===== src/rtl/vga_cell_scanout.sv =====
// 640x480@60 VGA scan-out of an 80x60 grid of 8x8 RGB332 colour cells read from VRAM.
// Three-stage pipeline: address + flags, VRAM read, registered pixel/sync outputs.
module vga_cell_scanout #(
  parameter int          H_ACTIVE  = 640,
  parameter int          H_FP      = 16,
  parameter int          H_SYNC    = 96,
  parameter int          H_BP      = 48,
  parameter int          V_ACTIVE  = 480,
  parameter int          V_FP      = 10,
  parameter int          V_SYNC    = 2,
  parameter int          V_BP      = 33,
  parameter int          COLS      = 80,
  parameter logic [12:0] BASE_ADDR = 13'd0
) (
  input  logic        clk,
  input  logic        rst_n,
  input  logic [7:0]  displayRdData,
  output logic [12:0] displayAddr,
  output logic        hsync,
  output logic        vsync,
  output logic [2:0]  red,
  output logic [2:0]  green,
  output logic [1:0]  blue,
  output logic        frameStart
);

  localparam int H_TOTAL = H_ACTIVE + H_FP + H_SYNC + H_BP;
  localparam int V_TOTAL = V_ACTIVE + V_FP + V_SYNC + V_BP;
  localparam int HW      = $clog2(H_TOTAL);
  localparam int VW      = $clog2(V_TOTAL);

  localparam logic [HW-1:0] H_LAST   = HW'(H_TOTAL - 1);
  localparam logic [VW-1:0] V_LAST   = VW'(V_TOTAL - 1);
  localparam logic [HW-1:0] H_ACT_C  = HW'(H_ACTIVE);
  localparam logic [VW-1:0] V_ACT_C  = VW'(V_ACTIVE);
  localparam logic [HW-1:0] HS_START = HW'(H_ACTIVE + H_FP);
  localparam logic [HW-1:0] HS_END   = HW'(H_ACTIVE + H_FP + H_SYNC);
  localparam logic [VW-1:0] VS_START = VW'(V_ACTIVE + V_FP);
  localparam logic [VW-1:0] VS_END   = VW'(V_ACTIVE + V_FP + V_SYNC);

  // Cell address wraps modulo 8192; row*COLS is a constant multiply (shift-add).
  function automatic logic [12:0] cell_addr(input logic [HW-1:0] h, input logic [VW-1:0] v);
    logic [12:0] row;
    logic [12:0] col;
    row = 13'(v >> 3);
    col = 13'(h >> 3);
    return BASE_ADDR + 13'(row * 13'(COLS)) + col;
  endfunction

  logic [HW-1:0] h_q, h_d;
  logic [VW-1:0] v_q, v_d;
  logic          act_p0, hs_p0, vs_p0, fs_p0;
  logic [12:0]   addr_q;
  logic          act_p1_q, hs_p1_q, vs_p1_q, fs_p1_q;
  logic          act_p2_q, hs_p2_q, vs_p2_q, fs_p2_q;
  logic [7:0]    pix_q;
  logic          hsync_q, vsync_q, fs_q;

  always_comb begin
    h_d = h_q + 1'b1;
    v_d = v_q;
    if (h_q == H_LAST) begin
      h_d = '0;
      v_d = (v_q == V_LAST) ? '0 : v_q + 1'b1;
    end
  end

  assign act_p0 = (h_q < H_ACT_C) && (v_q < V_ACT_C);
  assign hs_p0  = (h_q >= HS_START) && (h_q < HS_END);
  assign vs_p0  = (v_q >= VS_START) && (v_q < VS_END);
  assign fs_p0  = (h_q == '0) && (v_q == '0);

  always_ff @(posedge clk or negedge rst_n) begin
    if (!rst_n) begin
      h_q      <= '0;
      v_q      <= '0;
      addr_q   <= BASE_ADDR;
      act_p1_q <= 1'b0;
      hs_p1_q  <= 1'b0;
      vs_p1_q  <= 1'b0;
      fs_p1_q  <= 1'b0;
      act_p2_q <= 1'b0;
      hs_p2_q  <= 1'b0;
      vs_p2_q  <= 1'b0;
      fs_p2_q  <= 1'b0;
      pix_q    <= '0;
      hsync_q  <= 1'b1;
      vsync_q  <= 1'b1;
      fs_q     <= 1'b0;
    end else begin
      h_q      <= h_d;
      v_q      <= v_d;
      // Stage 1: VRAM address and timing flags for the current (h,v)
      addr_q   <= cell_addr(h_q, v_q);
      act_p1_q <= act_p0;
      hs_p1_q  <= hs_p0;
      vs_p1_q  <= vs_p0;
      fs_p1_q  <= fs_p0;
      // Stage 2: VRAM read in flight
      act_p2_q <= act_p1_q;
      hs_p2_q  <= hs_p1_q;
      vs_p2_q  <= vs_p1_q;
      fs_p2_q  <= fs_p1_q;
      // Stage 3: blanked pixel and active-low syncs
      pix_q    <= act_p2_q ? displayRdData : 8'h00;
      hsync_q  <= ~hs_p2_q;
      vsync_q  <= ~vs_p2_q;
      fs_q     <= fs_p2_q;
    end
  end

  assign displayAddr = addr_q;
  assign red         = pix_q[7:5];
  assign green       = pix_q[4:2];
  assign blue        = pix_q[1:0];
  assign hsync       = hsync_q;
  assign vsync       = vsync_q;
  assign frameStart  = fs_q;

endmodule


===== config.mk =====
export PLATFORM = asap7
export DESIGN_NAME = vga_cell_scanout
export DESIGN_NICKNAME = d
export VERILOG_FILES = /design/src/rtl/vga_cell_scanout.sv
export SDC_FILE = /design/constraint.sdc
export NUM_CORES = 1
export LEC_CHECK = 0
export BUFFER_PORTS_ARGS = -buffer_cell BUFx4_ASAP7_75t_R
export CORE_UTILIZATION = 58
export CORNER = TC
export DETAILED_ROUTE_END_ITERATION = 8
export GPL_TIMING_DRIVEN = 0
export PLACE_DENSITY = 0.83
export SETUP_SLACK_MARGIN = 40.0
export SLEW_MARGIN = 40
export SYNTH_ARGS = -nofsm -noshare
export SYNTH_HDL_FRONTEND = slang
export SYNTH_SLANG_ARGS = --single-unit

===== constraint.sdc =====
# times in ps, capacitances in fF
create_clock -name clk -period 510 [get_ports clk]
set_clock_uncertainty 20 [all_clocks]
set_input_delay 76.5 -clock clk [delete_from_list [all_inputs] [get_ports clk]]
set_output_delay 76.5 -clock clk [all_outputs]
set_load 0.5 [all_outputs]

## Yosys cells after proc, flatten, opt, wreduce, memory -nomap -nowiden

Index checks and enable logic that the tools add are counted.

| cells by class | value |
|---|---|
| add/sub/neg operators | 3 |
| multipliers | 1 |
| order comparisons | 6 |
| equal/unequal tests | 2 |
| mux-type cells | 3 |
| bitwise operators | 2 |
| reduce and logical (&&, ||, !) cells | 6 |

Operators by type and width:

| operator | count |
|---|---|
| 10-bit by 1-bit adder with 10-bit output (second input constant) | 2 |
| 10-bit == test (second input constant) | 2 |
| 10-bit logical NOT | 2 |
| 10-bit less-than comparator (second input constant) | 2 |
| 10-bit by 9-bit less-than comparator with 1-bit output (second input constant) | 2 |
| 10-bit 2-to-1 mux | 2 |
| 13-bit by 7-bit adder with 13-bit output | 1 |
| 10-bit >= comparator (second input constant) | 1 |
| 10-bit by 9-bit >= comparator with 1-bit output (second input constant) | 1 |
| 7-bit by 3-bit multiplier with 9-bit output (second input constant) | 1 |
| 8-bit 2-to-1 mux | 1 |
| 1-bit logical AND | 4 |
| 1-bit NOT | 2 |

| storage, ports and cells | value |
|---|---|
| register bits | 52 |
| bits of input ports | 10 |
| output and inout port bits | 24 |
| word-level logic and storage cells | 38 |

## Logic depth before layout (Yosys ltp)

| depth | value |
|---|---|
| depth in word-level cells | 2 |
| gate-level depth with buffers | 11 |
| gate-level depth less buffers | 10 |

## Worst setup path before layout

Ideal clock, no wire load.

| path | value |
|---|---|
| path type | register to register |
| start | reg v_q[3] |
| end | reg addr_q[12] (netlist: displayAddr[12]) |
| setup time | 18.8 ps |
| arrival | 432.5 ps |
| data required time | 471.2 ps |
| slack | 38.6 ps |
| cell stages (with the launch flop) | 12 |
| buffers on the path | 1 |
| clock period less this slack | 471.4 ps |
| path through | DFFASRHQNx1 -> BUFx2 -> OR2x2 -> OR2x2 -> INVx1 -> FAx1 -> FAx1 -> XNOR2x2 -> XNOR2x2 -> XNOR2x2 -> OA211x2 -> XNOR2x2 |

| on the way | value |
|---|---|
| longest elaborated chain between the ends | 2 |

RTL lines:

| element | line | source |
|---|---|---|
| from (decl) | 51 | `logic [VW-1:0] v_q, v_d;` |
| from (signal assigned) | 92 | `v_q <= v_d;` |
| 7-bit by 3-bit multiplier with 9-bit output | 47 | `return BASE_ADDR + 13'(row * 13'(COLS)) + col;` |
| 13-bit by 7-bit adder with 13-bit output | 47 |  |
| to (signal assigned) | 94 | `addr_q <= cell_addr(h_q, v_q);` |
| to (decl) | 53 | `logic [12:0] addr_q;` |

Every way passes these cells.
A chain may end at the register's enable or synchronous reset.

## Worst setup path in the final report

Ends and elaborated chain as after synthesis.

==> results.yml <==
setup_path:
  rr_worst_depth: 11
  r2r_start: "v_q[3]$_DFFE_PN0P_"
  critPathCaptureType: "register"
  crit_type: "register to register"
  worstPathRequired_ps: 531
  cp_max_fo: 10
  cp-startpoint: "v_q[3]$_DFFE_PN0P_"
  crit_arrival_ps: 479
  start_kind: "register"
synthesis:
  synth_top_area_share: 0.540
  yosys.area.top_type: "DFFASRHQNx1"
  synth_compound_area_frac: 0.0662
  synth_xor_area_frac: 0.106
  synth-main-ff-cell: "DFFASRHQNx1"
  yosysMostFrequentCell: "DFFASRHQNx1"
  synth_comb_area_leader: "simple AND/OR/NAND/NOR gates"
  synth_common_cells: "52 x DFFASRHQNx1, 50 x INVx1, 16 x XNOR2x2"
  synth-simple-area-share: 0.174
  avgSynthCellArea_sq_um: 0.155
  synthAdderAreaFrac: 0.0295
  ys_ff_latch: 52
  synth.area.top_cells: "DFFASRHQNx1 54%, XNOR2x2 7.0%, INVx1 6.0%"
  ys_seq_area_frac: 0.540
  yosys_warnings: 1
  synthCells: 236
  syn-cell-area_sq_um: 36.5
  ys_async_sr_fraction: 1.00
  synthDistinctLibCells: 29
cts:
  clkSinkCount: 52
  clk_latency_ps: 57
  clk_pin_slew_ps: 46
  cts_max_level: 2
  clock-root-buffer: "BUFx2"
  numCtsBuffers: 5
  postCtsHoldBufs: 0
  cts_buffer_depth: 2
  cts_tree: "built"
floorplanning:
  die_width_microns: 9.94
  die_area_sq_um: 98.7
  core_area_sq_um: 61.7
  die_h_microns: 9.94
  rows: 29
  start_util: 0.592
  ios: 34
outcome:
  status: "complete, no violations"
detailed_routing:
  drc_errors: 0
  viasPerCell: 5.43
  drt-wirelength-per-cell_microns: 1.26
  ant_nets: 0
  num_vias: 2139
  drtIter0Drc: 49
  totalWireLength_microns: 496
  drt-pass1-iter-count: 3
min_path:
  hp-class: "input pin to async pin"
sta:
  tightestPinTransition_ps: 150
  slew_viol_final: 0
  period_needed_ps: 458
  rsz0062_at_grt: "false"
  relSlewSlack: 0.531
  finalCritPeriodShare: 0.898
  setup_viol: 0
  max_freq_mhz: 2180
  finalHoldViolCount: 0
  setup_tns_ps: 0
  whs_ps: 5.63
final_layout:
  diodes: 0
  drive_gt1_frac: 0.333
  final_nets: 349
  finalInstanceArea_sq_um: 45.3
  syn_to_final_growth_pct: 23.9
global_routing:
  track_usage: 0.0652
  grt_pass1_vias: 2003
  grt_overflow: 0
  grt_max_degree: 53
  grt_pass1_wl_microns: 847
place:
  dpl.hpwl_microns: 368
  gp_congestion: 0.522
  portBuffers: 33
  placed_area_sq_um: 43.8
job:
  cap_violations: 0
power_and_ir_drop:
  p_per_area_mw_per_mm2: 3060
  leakagePower_nw: 37.1
  ir_worst_vdd_mv: 1.86
kinds of logic (layout without fill, tap and decap cells):
| kind of cell | Yosys count | count (layout) |
|---|---|---|
| fa+ha+maj | 6 | 6 |
| buf+inv | 62 | 111 |
| other cells | 1 | 52 |
| xor+xnor | 24 | 24 |
| flops | 52 | 52 |
| simple gates | 68 | 68 |
| compound gates | 23 | 23 |
metrics by stage:
stage | util | power, W | worst slack, ps | cells
2_1_floorplan | - | 0.0000835 | 40.5 | 287
3_3_place_gp | 0.710 | 0.0000892 | 25.8 | 378
3_5_place_dp | 0.710 | 0.0000893 | 23.1 | 378
4_1_cts | 0.723 | 0.000140 | 42.2 | 388
5_1_grt | 0.733 | 0.000143 | 39.9 | 394
6_report | 0.733 | 0.000138 | 52.2 | 394
critical path: stages, from the launching register on:
cell         delay (ps)
DFFASRHQNx1          79
BUFx6f               31
OR2x2                27
OR2x2                23
INVx1                13
FAx1                 30
FAx1                 38
XNOR2x2              44
XNOR2x2              29
XNOR2x2              38
OA211x2              40
XNOR2x2              30
power by group:
| part | total (W) | switching (W) | leakage, nW | internal, W |
|---|---|---|---|---|
| combinational | 0.00000990 | 0.00000592 | 28.2 | 0.00000395 |
| clock | 0.0000520 | 0.0000377 | 0.639 | 0.0000143 |
| sequential | 0.0000764 | 0.000000267 | 8.23 | 0.0000761 |
flip-flops by register name, indices dropped and copies added, names as in the netlist, 8 cells and up:
register and count:
pix_q 8, v_q 10, h_q 10, displayAddr 13
final timing paths:
check                                       endpoint  slack, ps
max reg2reg                displayAddr[12]$_DFF_PN0_         52
min reg2reg                          hsync$_DFF_PN1_         17
min in group clk                     hsync$_DFF_PN1_         17
max in group asynchronous            vsync$_DFF_PN1_        378
min                               v_q[8]$_DFFE_PN0P_          6
max                        displayAddr[12]$_DFF_PN0_         52
cell usage in the layout (no fill, tap or decap), types with 9 or more instances in the layout:
cell type / instances
DFFASRHQNx1: 52
TIEHIx1: 52
INVx1: 50
BUFx4: 33
XNOR2x2: 16
BUFx2: 15
AND2x2: 15
OR3x1: 11
AO21x1: 10
BUFx3: 10
NOR2x1: 9
timing repair:
item / 4_1_cts / 5_1_grt
pin swaps: 1 / 2
setup endpoints to repair: 2 / 1
setup buffers: 2 / 6
gates resized for setup: 0 / 4
routing by layer:
layer	routed length [microns]	track usage	vias to the layer above
M7	0	0	-
M6	0	0	0
M5	15	0.0194	0
M4	40	0.0227	19
M3	276	0.143	86
M2	164	0.133	1171
M1	-	-	863
final cells by class:
type                    count  area [sq um]
tie cells                  52          2.27
well taps                  58          1.69
multi-input cells         121          13.7
fillers                   304          16.5
clock buffers               6         0.437
clock inverters             2         0.190
flip-flops and latches     52          19.7
plain buffers              12         0.977
repair buffers             41          4.07
inverters                  50          2.19
(Power assumes the default switching activity.)
